## src/rtl/jtag_ir_pkg.sv

```systemverilog
// Shared opcode constants, select-line struct and opcode legality check for the JTAG IR.
// Parity protection of instruction loads is enabled by defining JTAG_IR_PARITY_EN.
package jtag_ir_pkg;

    localparam int EXTEST  = 0;
    localparam int IDCODE  = 1;
    localparam int SAMPLE  = 2;
    localparam int MAX_IR_W = 32;
    // Truncate to the instruction width at the point of use; the low IR_W bits are all ones.
    localparam logic [MAX_IR_W-1:0] BYPASS_ALL1 = '1;
    localparam int USER_BASE_DFLT = 8;

    typedef struct packed {
        logic bypass;
        logic idcode;
        logic sample;
        logic extest;
    } ir_sel_t;

    function automatic logic ir_supported(input logic [MAX_IR_W-1:0] op,
                                          input int ir_w,
                                          input int num_user,
                                          input int user_base);
        logic [MAX_IR_W-1:0] all1;
        logic                ok;
        all1 = BYPASS_ALL1 >> (MAX_IR_W - ir_w);
        ok = (op == MAX_IR_W'(EXTEST)) || (op == MAX_IR_W'(IDCODE)) ||
             (op == MAX_IR_W'(SAMPLE)) || (op == all1);
        if ((op >= MAX_IR_W'(user_base)) && (op < MAX_IR_W'(user_base + num_user)))
            ok = 1'b1;
        return ok;
    endfunction

endpackage

```

## src/rtl/jtag_ir_ctl_if.sv

```systemverilog
// TAP-side strobes and IR outputs; the slave modport is the IR controller, master is the TAP.
// The IR_PARITY_ERR member exists only when JTAG_IR_PARITY_EN is defined.
interface jtag_ir_ctl_if #(
    parameter int IR_W     = 4,
    parameter int NUM_USER = 2
);
    localparam int UW = (NUM_USER > 0) ? NUM_USER : 1;

    // Strobes are level qualifiers on a single TCK edge: no valid/ready, each is high for exactly one TCK.
    logic            TDI;
    logic            CAPTUREIR;
    logic            SHIFTIR;
    logic            UPDATEIR;
    logic [IR_W-3:0] IR_STATUS;
    logic            INSTR_TDO;
    logic [IR_W-1:0] LATCH_JTAG_IR;
    logic            SEL_BYPASS;
    logic            SEL_IDCODE;
    logic            SEL_SAMPLE;
    logic            SEL_EXTEST;
    logic [UW-1:0]   SEL_USER;
`ifdef JTAG_IR_PARITY_EN
    logic            IR_PARITY_ERR;
`endif

    modport slave (
        input  TDI, CAPTUREIR, SHIFTIR, UPDATEIR, IR_STATUS,
        output INSTR_TDO, LATCH_JTAG_IR, SEL_BYPASS, SEL_IDCODE, SEL_SAMPLE, SEL_EXTEST, SEL_USER
`ifdef JTAG_IR_PARITY_EN
        , output IR_PARITY_ERR
`endif
    );

    modport master (
        output TDI, CAPTUREIR, SHIFTIR, UPDATEIR, IR_STATUS,
        input  INSTR_TDO, LATCH_JTAG_IR, SEL_BYPASS, SEL_IDCODE, SEL_SAMPLE, SEL_EXTEST, SEL_USER
`ifdef JTAG_IR_PARITY_EN
        , input IR_PARITY_ERR
`endif
    );

endinterface

```

## src/rtl/jtag_ir_decode.sv

```systemverilog
// Combinational opcode legaliser: unsupported or parity-failed opcodes become BYPASS,
// and the legal opcode is decoded into exactly one select line.
module jtag_ir_decode
    import jtag_ir_pkg::*;
#(
    parameter int IR_W      = 4,
    parameter int NUM_USER  = 2,
    parameter int USER_BASE = USER_BASE_DFLT,
    localparam int UW       = (NUM_USER > 0) ? NUM_USER : 1
) (
    input  logic [IR_W-1:0] opcode_i,
    input  logic            parity_ok_i,
    output logic [IR_W-1:0] legal_o,
    output ir_sel_t         sel_o,
    output logic [UW-1:0]   sel_user_o
);

    logic supported;

    always_comb begin
        supported  = parity_ok_i &&
                     ir_supported(MAX_IR_W'(opcode_i), IR_W, NUM_USER, USER_BASE);
        legal_o    = supported ? opcode_i : '1;
        sel_o      = '0;
        sel_user_o = '0;
        // Fixed opcodes take precedence so a user range overlapping them cannot break one-hot.
        if (legal_o == IR_W'(EXTEST)) begin
            sel_o.extest = 1'b1;
        end else if (legal_o == IR_W'(IDCODE)) begin
            sel_o.idcode = 1'b1;
        end else if (legal_o == IR_W'(SAMPLE)) begin
            sel_o.sample = 1'b1;
        end else if (legal_o == {IR_W{1'b1}}) begin
            sel_o.bypass = 1'b1;
        end else begin
            for (int k = 0; k < NUM_USER; k++) begin
                if (legal_o == IR_W'(USER_BASE + k))
                    sel_user_o[k] = 1'b1;
            end
        end
    end

endmodule

```

## src/rtl/jtag_ir_ctl.sv

```systemverilog
// JTAG instruction register: capture, LSB-first shift, update with registered decode.
// Define JTAG_IR_PARITY_EN for an extra even-parity bit and the sticky IR_PARITY_ERR flag.
module jtag_ir_ctl
    import jtag_ir_pkg::*;
#(
    parameter int IR_W        = 4,
    parameter int NUM_USER    = 2,
    parameter int USER_BASE   = USER_BASE_DFLT,
    parameter int RESET_INSTR = IDCODE
) (
    input logic           TCK,
    input logic           TAP_RST,
    jtag_ir_ctl_if.slave  ir
);

`ifdef JTAG_IR_PARITY_EN
    localparam int PAR_W = 1;
`else
    localparam int PAR_W = 0;
`endif
    localparam int SR_W = IR_W + PAR_W;
    localparam int UW   = (NUM_USER > 0) ? NUM_USER : 1;

    logic [SR_W-1:0] sr_q, sr_d;
    logic [IR_W-1:0] latch_q, latch_d;
    ir_sel_t         sel_q, sel_d;
    logic [UW-1:0]   sel_user_q, sel_user_d;
    logic            perr_q, perr_d;

    logic [IR_W-1:0] dec_op;
    logic            dec_parity_ok;
    logic            parity_ok;
    logic [IR_W-1:0] dec_legal;
    ir_sel_t         dec_sel;
    logic [UW-1:0]   dec_sel_user;

`ifdef JTAG_IR_PARITY_EN
    assign parity_ok = ~(^sr_q);
`else
    assign parity_ok = 1'b1;
`endif

    // The single decoder also produces the reset selects by steering RESET_INSTR in during reset.
    assign dec_op        = TAP_RST ? IR_W'(RESET_INSTR) : sr_q[IR_W-1:0];
    assign dec_parity_ok = TAP_RST | parity_ok;

    jtag_ir_decode #(
        .IR_W      (IR_W),
        .NUM_USER  (NUM_USER),
        .USER_BASE (USER_BASE)
    ) u_decode (
        .opcode_i    (dec_op),
        .parity_ok_i (dec_parity_ok),
        .legal_o     (dec_legal),
        .sel_o       (dec_sel),
        .sel_user_o  (dec_sel_user)
    );

    always_comb begin
        sr_d = sr_q;
        if (TAP_RST) begin
            sr_d = SR_W'(2'b01);
        end else if (ir.CAPTUREIR) begin
            sr_d[IR_W-1:0] = {ir.IR_STATUS, 2'b01};
`ifdef JTAG_IR_PARITY_EN
            sr_d[SR_W-1] = perr_q;
`endif
        end else if (ir.SHIFTIR) begin
            sr_d = {ir.TDI, sr_q[SR_W-1:1]};
        end
    end

    // Update samples the pre-edge sr_q, so a coincident shift does not disturb the loaded opcode.
    always_comb begin
        latch_d    = latch_q;
        sel_d      = sel_q;
        sel_user_d = sel_user_q;
        perr_d     = perr_q;
        if (TAP_RST || ir.UPDATEIR) begin
            latch_d    = dec_legal;
            sel_d      = dec_sel;
            sel_user_d = dec_sel_user;
        end
        if (TAP_RST)
            perr_d = 1'b0;
        else if (ir.UPDATEIR && !parity_ok)
            perr_d = 1'b1;
    end

    always_ff @(posedge TCK) begin
        sr_q       <= sr_d;
        latch_q    <= latch_d;
        sel_q      <= sel_d;
        sel_user_q <= sel_user_d;
        perr_q     <= perr_d;
    end

    assign ir.INSTR_TDO     = sr_q[0];
    assign ir.LATCH_JTAG_IR = latch_q;
    assign ir.SEL_BYPASS    = sel_q.bypass;
    assign ir.SEL_IDCODE    = sel_q.idcode;
    assign ir.SEL_SAMPLE    = sel_q.sample;
    assign ir.SEL_EXTEST    = sel_q.extest;
    assign ir.SEL_USER      = sel_user_q;
`ifdef JTAG_IR_PARITY_EN
    assign ir.IR_PARITY_ERR = perr_q;
`endif

endmodule

```

## src/flat_wrapper.sv

```systemverilog
// flat-port wrapper written by rule: the top's interface ports become plain ports
module jtag_ir_ctl_flat import jtag_ir_pkg::*;
#(
    parameter int IR_W        = 4,
    parameter int NUM_USER    = 2,
    parameter int USER_BASE   = USER_BASE_DFLT,
    parameter int RESET_INSTR = IDCODE
)
  (TCK, TAP_RST, ir_TDI, ir_CAPTUREIR, ir_SHIFTIR, ir_UPDATEIR, ir_IR_STATUS, ir_INSTR_TDO, ir_LATCH_JTAG_IR, ir_SEL_BYPASS, ir_SEL_IDCODE, ir_SEL_SAMPLE, ir_SEL_EXTEST, ir_SEL_USER);
  jtag_ir_ctl_if #(.IR_W(IR_W), .NUM_USER(NUM_USER)) ir_i ();
  input logic TCK;
  input logic TAP_RST;
  input wire logic [$bits(ir_i.TDI)-1:0] ir_TDI;
  input wire logic [$bits(ir_i.CAPTUREIR)-1:0] ir_CAPTUREIR;
  input wire logic [$bits(ir_i.SHIFTIR)-1:0] ir_SHIFTIR;
  input wire logic [$bits(ir_i.UPDATEIR)-1:0] ir_UPDATEIR;
  input wire logic [$bits(ir_i.IR_STATUS)-1:0] ir_IR_STATUS;
  output wire logic [$bits(ir_i.INSTR_TDO)-1:0] ir_INSTR_TDO;
  output wire logic [$bits(ir_i.LATCH_JTAG_IR)-1:0] ir_LATCH_JTAG_IR;
  output wire logic [$bits(ir_i.SEL_BYPASS)-1:0] ir_SEL_BYPASS;
  output wire logic [$bits(ir_i.SEL_IDCODE)-1:0] ir_SEL_IDCODE;
  output wire logic [$bits(ir_i.SEL_SAMPLE)-1:0] ir_SEL_SAMPLE;
  output wire logic [$bits(ir_i.SEL_EXTEST)-1:0] ir_SEL_EXTEST;
  output wire logic [$bits(ir_i.SEL_USER)-1:0] ir_SEL_USER;
  assign ir_i.TDI = ir_TDI;
  assign ir_i.CAPTUREIR = ir_CAPTUREIR;
  assign ir_i.SHIFTIR = ir_SHIFTIR;
  assign ir_i.UPDATEIR = ir_UPDATEIR;
  assign ir_i.IR_STATUS = ir_IR_STATUS;
  assign ir_INSTR_TDO = ir_i.INSTR_TDO;
  assign ir_LATCH_JTAG_IR = ir_i.LATCH_JTAG_IR;
  assign ir_SEL_BYPASS = ir_i.SEL_BYPASS;
  assign ir_SEL_IDCODE = ir_i.SEL_IDCODE;
  assign ir_SEL_SAMPLE = ir_i.SEL_SAMPLE;
  assign ir_SEL_EXTEST = ir_i.SEL_EXTEST;
  assign ir_SEL_USER = ir_i.SEL_USER;
  jtag_ir_ctl #(.IR_W(IR_W), .NUM_USER(NUM_USER), .USER_BASE(USER_BASE), .RESET_INSTR(RESET_INSTR)) u_core (.TCK(TCK), .TAP_RST(TAP_RST), .ir(ir_i));
endmodule
```

## config.mk

```make
export PLATFORM = ihp-sg13g2
export DESIGN_NAME = jtag_ir_ctl_flat
export DESIGN_NICKNAME = d
export VERILOG_FILES = /design/src/rtl/jtag_ir_pkg.sv /design/src/rtl/jtag_ir_ctl_if.sv /design/src/rtl/jtag_ir_decode.sv /design/src/rtl/jtag_ir_ctl.sv /design/src/flat_wrapper.sv
export SDC_FILE = /design/constraint.sdc
export NUM_CORES = 1
export LEC_CHECK = 0
export ABC_AREA = 1
export BUFFER_PORTS_ARGS = -buffer_cell sg13g2_buf_2
export CELL_PAD_IN_SITES_DETAIL_PLACEMENT = 1
export CELL_PAD_IN_SITES_GLOBAL_PLACEMENT = 2
export CORE_AREA = 18 18 81 84
export DETAILED_ROUTE_END_ITERATION = 12
export DIE_AREA = 0 0 99 102
export PLACE_DENSITY = 0.76
export SLEW_MARGIN = 10
export SYNTH_ARGS = -nofsm -noshare
export SYNTH_HDL_FRONTEND = slang
export SYNTH_SLANG_ARGS = --single-unit
```

## constraint.sdc

```tcl
create_clock -name TCK -period 1 [get_ports TCK]
set_clock_uncertainty 0.2 [all_clocks]
set_input_delay 0.2 -clock TCK [delete_from_list [all_inputs] [get_ports TCK]]
set_output_delay 0.2 -clock TCK [all_outputs]
set_load 0.05 [all_outputs]
```

Word-level counts from Yosys, hierarchy flattened

Cells that the tools add are included.

Register bits: 14
Bits in latches: 0
Bits in writable memories: 0
ROM bits: 0
Input port bits: 8
Output and inout bits: 11
Logic and storage cells: 41
Memories kept: 0

Add/sub/neg operators: 0
Multiply operators: 0
Div/mod/pow operators: 0
$lt $le $gt $ge: 2
Equal/unequal tests: 8
Shift operators: 0
Multiplexer cells: 11
Bitwise operators: 0
Reduce and logical (&&, ||, !) cells: 12

Operators with widths:

| cell                                                             | count |
|---|---|
| 4-bit == test (second input constant)                            | 4 |
| 4-bit two-way mux                                                | 4 |
| 4-bit by 1-bit == test with 1-bit output (second input constant) | 2 |
| 4-bit by 2-bit == test with 1-bit output (second input constant) | 2 |
| 4-bit logical NOT                                                | 2 |
| 1-bit two-way mux                                                | 7 |
| 4-bit greater-or-equal comparator (second input constant)        | 1 |
| 1-bit logical OR                                                 | 4 |
| 4-bit less-than comparator (second input constant)               | 1 |
| 2-bit OR reduction                                               | 2 |
| 4-bit OR reduction                                               | 1 |
| 3-bit OR reduction                                               | 1 |
| 2-bit nonzero test                                               | 1 |
| 1-bit logical AND                                                | 1 |

Depth between registers and ports, before layout

Gate-level depths: netlist of run 1.

Depth after elaboration: 9
Gate-level depth with buffers: 6
Gate-level depth less buffers: 6

Cells and area by module

Synthesis of run 1 repeated with hierarchy kept, for this count alone.

Cells, all modules: 81
Area, all modules: 1355.4 µm²

Modules (own cells, without submodules):

| module         | instances | cells each | area each (µm²) | sequential area each (µm²) |
|---|---|---|---|---|
| jtag_ir_ctl    | 1         | 53         | 1115.9          | 685.8 |
| jtag_ir_decode | 1         | 28         | 239.5           | 0.0 |

Worst setup path after synthesis of run 1

OpenSTA, ideal clock, no wires.

Path kind: reg2reg
Start point: reg u_core.sr_q[0]
End point: reg u_core.latch_q[2], in the netlist u_core.ir.LATCH_JTAG_IR[2]
Library setup time: 0.118 ns
Arrival time: 0.712 ns
Data required time: 0.682 ns
Setup slack: -0.030 ns
Cell stages (with the launch flop): 5
Buffers on the path: 0
Period minus slack after synthesis: 1.030 ns
Cells stage by stage: dfrbpq_1 nand3_1 a21oi_1 nand2_1 nand2_1

Word-level cells in the longest chain between the ends: 7
Elaborated cells on any way between the ends: 13
Classes of those cells: order compare (2); eq/ne (3); mux (3); reduce/logical (5)

RTL lines:

| item                                                                      | RTL line             | RTL |
|---|---|---|
| from (decl)                                                               | jtag_ir_ctl.sv:24    | `logic [SR_W-1:0] sr_q, sr_d;` |
| from (signal assigned)                                                    | jtag_ir_ctl.sv:91    | `sr_q <= sr_d;` |
| 4-bit two-way mux (*)                                                     | jtag_ir_ctl.sv:44    | `assign dec_op = TAP_RST ? IR_W'(RESET_INSTR) : sr_q[IR_W-1:0];` |
| branches (longest 4 deep; another with 4-bit greater-or-equal comparator) | n/a                  |  |
| 1-bit two-way mux (*)                                                     | jtag_ir_pkg.sv:29    | `if ((op >= MAX_IR_W'(user_base)) && (op < MAX_IR_W'(user_base + num_user)))` |
| 4-bit two-way mux (*)                                                     | jtag_ir_decode.sv:23 | `legal_o = supported ? opcode_i : '1;` |
| to (signal assigned)                                                      | jtag_ir_ctl.sv:92    | `latch_q <= latch_d;` |
| to (decl)                                                                 | jtag_ir_ctl.sv:25    | `logic [IR_W-1:0] latch_q, latch_d;` |

Every way passes the cells marked *.
A chain may end at the register's enable or synchronous reset.

Worst setup path in the final report of run 1

Start point: reg u_core.sr_q[2]
End point: reg u_core.sel_q, in the netlist u_core.ir.SEL_IDCODE

Word-level cells in the longest chain between the ends: 9
Elaborated cells on any way between the ends: 16
Classes of those cells: order compare (2); eq/ne (4); mux (4); reduce/logical (6)

RTL lines:

| item                                                                      | RTL line             | RTL |
|---|---|---|
| 4-bit two-way mux (*)                                                     | jtag_ir_ctl.sv:44    |  |
| branches (longest 5 deep; another with 4-bit greater-or-equal comparator) | n/a                  |  |
| 4-bit two-way mux (*)                                                     | jtag_ir_decode.sv:23 |  |
| 4-bit by 1-bit == test with 1-bit output                                  | jtag_ir_decode.sv:29 | `end else if (legal_o == IR_W'(IDCODE)) begin` |
| 1-bit two-way mux                                                         | jtag_ir_decode.sv:29 |  |
| to (signal assigned)                                                      | jtag_ir_ctl.sv:93    | `sel_q <= sel_d;` |
| to (decl)                                                                 | jtag_ir_ctl.sv:26    | `ir_sel_t sel_q, sel_d;` |

Marks and branches as above.

==> results of run 1 <==
-- registers in the layout, summed over array words and instances, names as in the netlist --
signal,cells
u_core.ir.SEL_EXTEST,1
u_core.ir.SEL_BYPASS,1
u_core.sr_q,4
u_core.ir.SEL_USER,2
u_core.ir.SEL_SAMPLE,1
u_core.ir.SEL_IDCODE,1
u_core.ir.LATCH_JTAG_IR,4
-- per-stage QoR --
stage          utilization [%]  instances
3_3_place_gp              39.4        125
3_5_place_dp              39.4        125
6_report                  41.3        133
2_1_floorplan                -         94
4_1_cts                   40.5        130
5_1_grt                   41.3        133
-- per-layer routing --
| layer | part of all wire, % | up-vias |
|---|---|---|
| Metal1 | - | 359 |
| Metal2 | 56 | 264 |
| Metal3 | 44 | 2 |
| Metal4 | 0.082 | 0 |
| Metal5 | 0 | - |
-- how the worst max path moves through the flow --
stage                   start                          to  slack, ns  cells past startpoint
6_report       u_core.sr_q[2]        u_core.ir.SEL_IDCODE       0.04                      5
5_1_grt        u_core.sr_q[0]  u_core.ir.LATCH_JTAG_IR[2]      -0.04                      4
4_1_cts        u_core.sr_q[1]  u_core.ir.LATCH_JTAG_IR[2]       0.01                      4
3_5_place_dp          TAP_RST  u_core.ir.LATCH_JTAG_IR[2]      -0.06                      7
3_3_place_gp          TAP_RST        u_core.ir.SEL_BYPASS      -0.08                      7
2_1_floorplan  u_core.sr_q[0]  u_core.ir.LATCH_JTAG_IR[2]       0.07                      4
-- where the power goes --
group,total [mW],switching (mW),internal [mW]
clock,0.180,0.108,0.0715
combinational,0.158,0.106,0.0526
sequential,0.796,0.0123,0.784
-- synth_stat cells, drive strengths merged --
cell type and number:
a21o 2, a21oi 6, dfrbpq 14, inv 15, mux2 1, nand2 14
nand3 7, nor2 9, nor3 1, o21ai 11, tiehi 1
-- layout by cell type (no fill, tap or decap) --
cell	count
buf_2	25
nand2_1	14
buf_1	14
tiehi	14
inv_1	13
o21ai_1	11
dfrbpq_1	10
nand3_1	7
nor2_1	6
a21oi_1	6
dfrbpq_2	4
nor2_2	3
a21o_1	2
inv_2	2
nor3_1	1
mux2_1	1
-- what timing repair did --
action                                  4_1_cts  5_1_grt
endpoints found under the setup margin        6        8
pin swaps                                     1        4
setup buffers                                 1        3
resized for setup                             1        4
-- worst max-delay path, delay by kind of cell (launching register included) --
family                 cells  cell delay, ns
and+or+nand+nor            1            0.08
DFF                        1            0.21
buffers and inverters      2            0.19
AOI/OAI and AO/OA          2            0.18
-- cell families (layout without fill, tap and decap cells) --
kind of cell	after synthesis	count (layout)	share of synthesized area, %
AOI/OAI and AO/OA	19	19	14.7
buffers and inverters	15	54	6.99
DFF	14	14	56.3
muxes	1	1	1.49
other	1	14	0.595
and+or+nand+nor	31	31	19.9
-- final cells by class --
| type | instances | share of cell area, % |
|---|---|---|
| flip-flops and latches | 14 | 41.8 |
| multi-input cells | 51 | 27.1 |
| repair buffers | 35 | 17.7 |
| tie cells | 14 | 6.13 |
| inverters | 15 | 5.15 |
| clock buffers | 4 | 2.08 |
==> results.cfg, run 1 <==
[routing]
vias = 625
wl_per_cell_um = 18.3
drtPass1Iterations = 4
ant_nets = 0
vias_per_cell = 4.70
wl_metal2_um = 1360
drc = 0
drt_iter0_markers = 39
totalWireLength_um = 2430
metal3_length_um = 1070
route.metal4.wl_um = 2

[timing]
worst_slew_pin_slew_ns = 0.133
slew_headroom_pct = 94.7
final-hold-violation-count = 0
setup_viol = 0
slew_viol_final = 0
drv_fanout = 0
finalSetupTns_ns = 0
fin_crit_sh_pct = 95.8
setup_ws_ns = 0.0424
fmax_mhz = 1040
rsz0062_at_grt = true
whs_ns = 0.0404
post-route-min-period_ns = 0.958

[placed_design]
placedInstanceArea_um2 = 1580
port_buffers = 18
place_hpwl_um = 1970
gp_congestion = 0.496
dp_slack_ns = -0.0639

[global_route]
grt.busiest_layer = Metal2
metal3_usage_pct = 5.83
use_metal4_pct = 0
grt_max_degree = 9
grt_overflow = 0
grt_usage_pct = 3.70
grt_pass1_vias = 704
grt_pass1_wl_um = 4100
grtUsagemetal2_pct = 9.31
antenna_found_initial = 0

[floorplan]
core_area_um2 = 4010
die_x_um = 99
pin_count = 19
rows = 17
die_y_um = 102
initial_core_util_pct = 30.4
dieArea_um2 = 10100
n_tap_cell = 0

[cells_and_area]
seq_area_um2 = 693
diodes = 0
area_delta_synth_final_pct = 35.9
stdcell_area_um2 = 1660
layout-drive-gt1-share_pct = 25.6
multi_input_area_um2 = 448
fill_cells = 324
fin_nets = 142

[power]
peakVddDrop_uv = 4140
p_leak_nw = 137
p_total_mw = 1.13
power_density_nw_per_um2 = 685

[status]
outcome = finished, final reports clean

[logic_synthesis]
yosys_warnings = 1
synth-seq-area-share_pct = 56.3
synth_top_area_cell = dfrbpq_1
synth-seq-cells = 14
ys_types = 13
avgSynthCellArea_um2 = 15.1
synth_area_leaders = dfrbpq_1, nand2_1, o21ai_1
netlist_area_um2 = 1220
synth_top_area_share_pct = 56.3
netlist_instances = 81

[setup_path]
worst-path-max-fanout = 4
crit_top_cell = o21ai_1
r2r-start = u_core.sr_q[2]
max_stage_delay_ns = 0.21
path_class = register to register
cp_slowest_cell = dfrbpq_2
rrSetupSlack_ns = 0.04
r2r_end = u_core.ir.SEL_IDCODE
cp-end-kind = register
critPathRequiredTime_ns = 0.85
r2r.worst_path.cells = 5
critPathLaunchType = register
crit_chain = o21ai_1, buf_2, buf_1, nand3_1, o21ai_1
arrival_ns = 0.81

[min_path]
min_from = ir_CAPTUREIR
hold_class = input pin to register
holdPathEnd = u_core.sr_q[1]
hold_depth = 4

[cts]
insertion_delay_ns = 0.17
htreeDepth = 1
clkTransAtPathRegs_ns = 0.08
cts_sinks = 14
clock_path_buffers = 2
numCtsBuffers = 3
cts-root-buf = buf_2
cts_tree = built
holdBufCountCts = 0

[run]
maxCapViolations = 0
(Power assumes the default switching activity.)
==> run 2, diff against run 1 <==
- BUFFER_PORTS_ARGS: -buffer_cell sg13g2_buf_2 -> unset
- DONT_BUFFER_PORTS: unset -> 1
- PLACE_DENSITY: 0.76 -> 0.67
==> run 2 against run 1 <==
  * The run now ends with negative hold slack unresolved
  * Die area unchanged
  * Wire length decreased by 5.9%
  * Sequential cell count unchanged
  * Setup slack got worse by 0.022 ns
  * Critical path type is now input pin to register
  * Critical endpoint is now u_core.sr_q[0]
  * Largest cell class unchanged
  * Highest routed layer unchanged
==> results.cfg, run 2 (synthesis gave the netlist of run 1 again) <==
[status]
outcome = finished with violations
violations = negative hold slack

[cells_and_area]
area_delta_synth_final_pct = 29.5
utilization_pct = 39.4
instances_no_fill = 120
layout-drive-gt1-share_pct = 23.3
diodes = 0
fin_nets = 129
layout.cells.most_common_list = buf_2, tiehi, inv_1

[timing]
fmax_mhz = 1020
worst_slew_pin_slew_ns = 0.262
slew_viol_final = 0
setup_viol = 0
fin_crit_sh_pct = 97.9
slew_headroom_pct = 89.5
final-hold-violation-count = 5
drv_fanout = 0
post-route-min-period_ns = 0.979
rsz0062_at_grt = true
whs_ns = -0.138

[power]
p_leak_nw = 147
peakVddDrop_uv = 7490
power_density_nw_per_um2 = 713

[floorplan]
core_area_um2 = 4010
initial_core_util_pct = 30.4
rows = 17
die_x_um = 99
die_y_um = 102
n_tap_cell = 0
dieArea_um2 = 10100
pin_count = 19

[routing]
ant_nets = 0
vias_per_cell = 4.83
metal3_length_um = 999
drt_iter0_markers = 36
vias = 579
drc = 0
totalWireLength_um = 2290
wl_metal2_um = 1290
drtPass1Iterations = 3
wl_per_cell_um = 19.1
route.metal4.wl_um = 2

[setup_path]
r2r_end = u_core.ir.SEL_EXTEST
critPathLaunchType = input pin
crit_end = u_core.sr_q[0]
critPathRequiredTime_ns = 0.87
arrival_ns = 0.85
r2r-start = u_core.sr_q[0]
worst-path-max-fanout = 2
rrSetupSlack_ns = 0.03
r2r.worst_path.cells = 3
path_class = input pin to register
cp-end-kind = register
crit_start = ir_CAPTUREIR

[cts]
numCtsBuffers = 3
clock_path_buffers = 2
cts_tree = built
cts_sinks = 14
cts-root-buf = buf_2
holdBufCountCts = 1
htreeDepth = 1
insertion_delay_ns = 0.18
clkTransAtPathRegs_ns = 0.08

[global_route]
grt_usage_pct = 3.67
grt_pass1_vias = 654
antenna_found_initial = 0
grt_max_degree = 9
grt_pass1_wl_um = 4070
grt_overflow = 0

[placed_design]
port_buffers = 0
gp_congestion = 0.514
place_inst = 113
place_hpwl_um = 1850

[run]
maxCapViolations = 0

[min_path]
hold_class = input pin to register
[run 2: worst max-delay path: stages]
cell and delay, ns:
dlygate4sd3_1 0.37, nor2_1 0.10, o21ai_1 0.07, a21o_1 0.11
[run 2: routing by layer]
metal / vias to the layer above / share of wire, % / track usage [%]
Metal2: 244 / 56 / 9.50
Metal4: 0 / 0.087 / 0
Metal5: - / 0 / 0
Metal1: 333 / - / -
Metal3: 2 / 44 / 5.57
[run 2: worst min-delay path by stage]
stage                 start              to  slack [ns]  depth (start not counted)
floorplan           TAP_RST  u_core.sr_q[2]        0.06                          1
global placement    TAP_RST  u_core.sr_q[2]        0.06                          1
detailed placement  TAP_RST  u_core.sr_q[2]        0.06                          1
CTS                 TAP_RST  u_core.sr_q[2]       -0.15                          1
global route        TAP_RST  u_core.sr_q[3]       -0.16                          1
finish              TAP_RST  u_core.sr_q[2]       -0.14                          1
[run 2: power by group]
| group | internal, mW | switching [mW] |
|---|---|---|
| Combinational | 0.0461 | 0.101 |
| Sequential | 0.783 | 0.0113 |
| Clock | 0.0716 | 0.113 |
[run 2: stage by stage]
| step | cell area [um^2] | total power [mW] | hold WS [ns] | TNS (ns) | worst slack (ns) |
|---|---|---|---|---|---|
| floorplan | 1320 | 0.903 | 0.0559 | 0 | 0.0688 |
| global placement | 1470 | 0.944 | 0.0605 | 0 | 0.0321 |
| finish | 1580 | 1.13 | -0.138 | 0 | 0.0209 |
| global route | 1580 | 1.18 | -0.158 | -0.220 | -0.0455 |
| detailed placement | 1470 | 0.946 | 0.0625 | 0 | 0.0247 |
| CTS | 1530 | 1.13 | -0.147 | 0 | 0.0111 |
[run 2: cell type report]
cell class	instances	area (um^2)
fillers	303	2430
flip-flops and latches	14	691
multi-input cells	51	470
repair buffers	22	196
tie cells	14	102
inverters	15	85.3
clock buffers	4	34.5
[run 2: timing repair]
action,CTS,global route
gates resized for setup,2,10
setup buffers,0,2
pin swaps,0,2
endpoints found under the setup margin,2,11
hold endpoints to repair,6,5
cloned,0,0
==> run 3, diff against run 2 <==
- CELL_PAD_IN_SITES_DETAIL_PLACEMENT: 1 -> unset
- CELL_PAD_IN_SITES_GLOBAL_PLACEMENT: 2 -> unset
- PLACE_DENSITY: 0.67 -> 0.45
==> run 3 against run 2 <==
  * The run ends with negative setup slack unresolved
  * Final cell count up 1.7%
  * Utilization grew 0.36 points
  * Sequential power hardly changed
  * Clock-buffer cell count unchanged
  * Total power shrank 0.24%
  * First-iteration DRC count grew 86%
  * Combinational power hardly changed
  * Non-clock buffer count up 2
  * Fmax fell by 2.5%
  * Die area is the same
  * Highest routed layer unchanged
==> results.cfg, run 3 (synthesis gave the netlist of run 1 again) <==
[setup_path]
rrSetupSlack_ns = 0.05
critPathLaunchType = input pin
worst-path-max-fanout = 5
path_class = input pin to register
cp-end-kind = register
arrival_ns = 0.87
critPathRequiredTime_ns = 0.87

[power]
p_leak_nw = 155
p_total_mw = 1.12
p_int_mw = 0.903
power_frac_seq_pct = 70.8
peakVddDrop_uv = 3030
power_density_nw_per_um2 = 705
sw_frac_of_total_pct = 19.5
pwr-share-comb_pct = 13.1
power_switching_mw = 0.219
pwr-share-clk_pct = 16.1

[cells_and_area]
layout.cells.most_common_list = buf_2, nand2_1, tiehi
layout-drive-gt1-share_pct = 18.9
utilization_pct = 39.7
stdcell_area_um2 = 1590
instances_no_fill = 122
fin_nets = 131
area_delta_synth_final_pct = 30.7
diodes = 0
final_common_cell = buf_2

[placed_design]
place_hpwl_um = 1750
gp_congestion = 0.496
dp_slack_ns = 0.0382
place_inst = 112
placedInstanceArea_um2 = 1460
port_buffers = 0

[timing]
fin_crit_sh_pct = 100
post-route-min-period_ns = 1.00
rsz0062_at_grt = true
setup_ws_ns = -0.00405
drv_fanout = 0
slew_headroom_pct = 90.6
worst_slew_pin_slew_ns = 0.236
slew_viol_final = 0
fmax_mhz = 996
final-hold-violation-count = 0
whs_ns = 0.000908
finalSetupTns_ns = -0.00405
setup_viol = 1

[cts]
cts_sinks = 14
numCtsBuffers = 3
htreeDepth = 1
insertion_delay_ns = 0.17
clock_path_buffers = 2
clkTransAtPathRegs_ns = 0.08
cts_tree = built
cts-root-buf = buf_2

[floorplan]
die_x_um = 99
die_y_um = 102
initial_core_util_pct = 30.4
n_tap_cell = 0
core_area_um2 = 4010
dieArea_um2 = 10100
rows = 17
pin_count = 19

[routing]
vias_per_cell = 4.73
vias = 577
drt_iter0_markers = 67
wl_per_cell_um = 18.3
totalWireLength_um = 2230
wl_metal2_um = 1260
ant_nets = 0
route.metal4.wl_um = 30
drc = 0
metal3_length_um = 941
drtPass1Iterations = 4

[status]
outcome = finished with violations
violations = negative setup slack

[global_route]
grt_max_degree = 9
grt_usage_pct = 3.38
grt_pass1_wl_um = 3750
grt_overflow = 0
grt_pass1_vias = 605
antenna_found_initial = 0

[run]
maxCapViolations = 0

[min_path]
hold_class = input pin to register
[run 3: timing repair]
item / CTS / global route
gates resized for setup: 1 / 5
pin swaps: 0 / 2
setup buffers: 0 / 2
setup endpoints to repair: 1 / 9
hold buffers: 3 / 1
hold endpoints to repair: 8 / 3
[run 3: worst paths after layout]
kind,cells after the start,startpoint,to
setup reg to reg,3,u_core.sr_q[0],u_core.ir.SEL_SAMPLE
setup / recovery,4,TAP_RST,u_core.sr_q[0]
hold reg to reg,2,u_core.ir.LATCH_JTAG_IR[2],u_core.ir.LATCH_JTAG_IR[2]
hold / removal,4,ir_TDI,u_core.sr_q[3]
[run 3: power groups by stage]
stage	sequential (mW)	combinational, mW	clock [mW]
5_1_grt	0.795	0.163	0.214
3_5_place_dp	0.810	0.134	0
3_3_place_gp	0.809	0.133	0
4_1_cts	0.792	0.142	0.194
2_1_floorplan	0.855	0.0475	0
6_report	0.795	0.147	0.180
[run 3: area by class of cell]
| type | instances | area (um^2) |
|---|---|---|
| tie | 14 | 102 |
| clock buffer | 4 | 34.5 |
| fill | 269 | 2420 |
| sequential | 14 | 691 |
| inverter | 15 | 85.3 |
| timing repair buffer | 24 | 232 |
| multi-input combinational | 51 | 448 |
[run 3: worst max-delay path, cell delays in order]
cell and delay [ns]:
dlygate4sd3_1 0.39, nor2_1 0.11, o21ai_1 0.06, a21o_1 0.11
[run 3: routing by layer]
layer | up-vias | share of wire [%] | GRT usage [%]
Metal5 | - | 0 | 0
Metal4 | 0 | 1.3 | 0
Metal3 | 8 | 42 | 5.09
Metal2 | 231 | 56 | 8.79
Metal1 | 338 | - | -
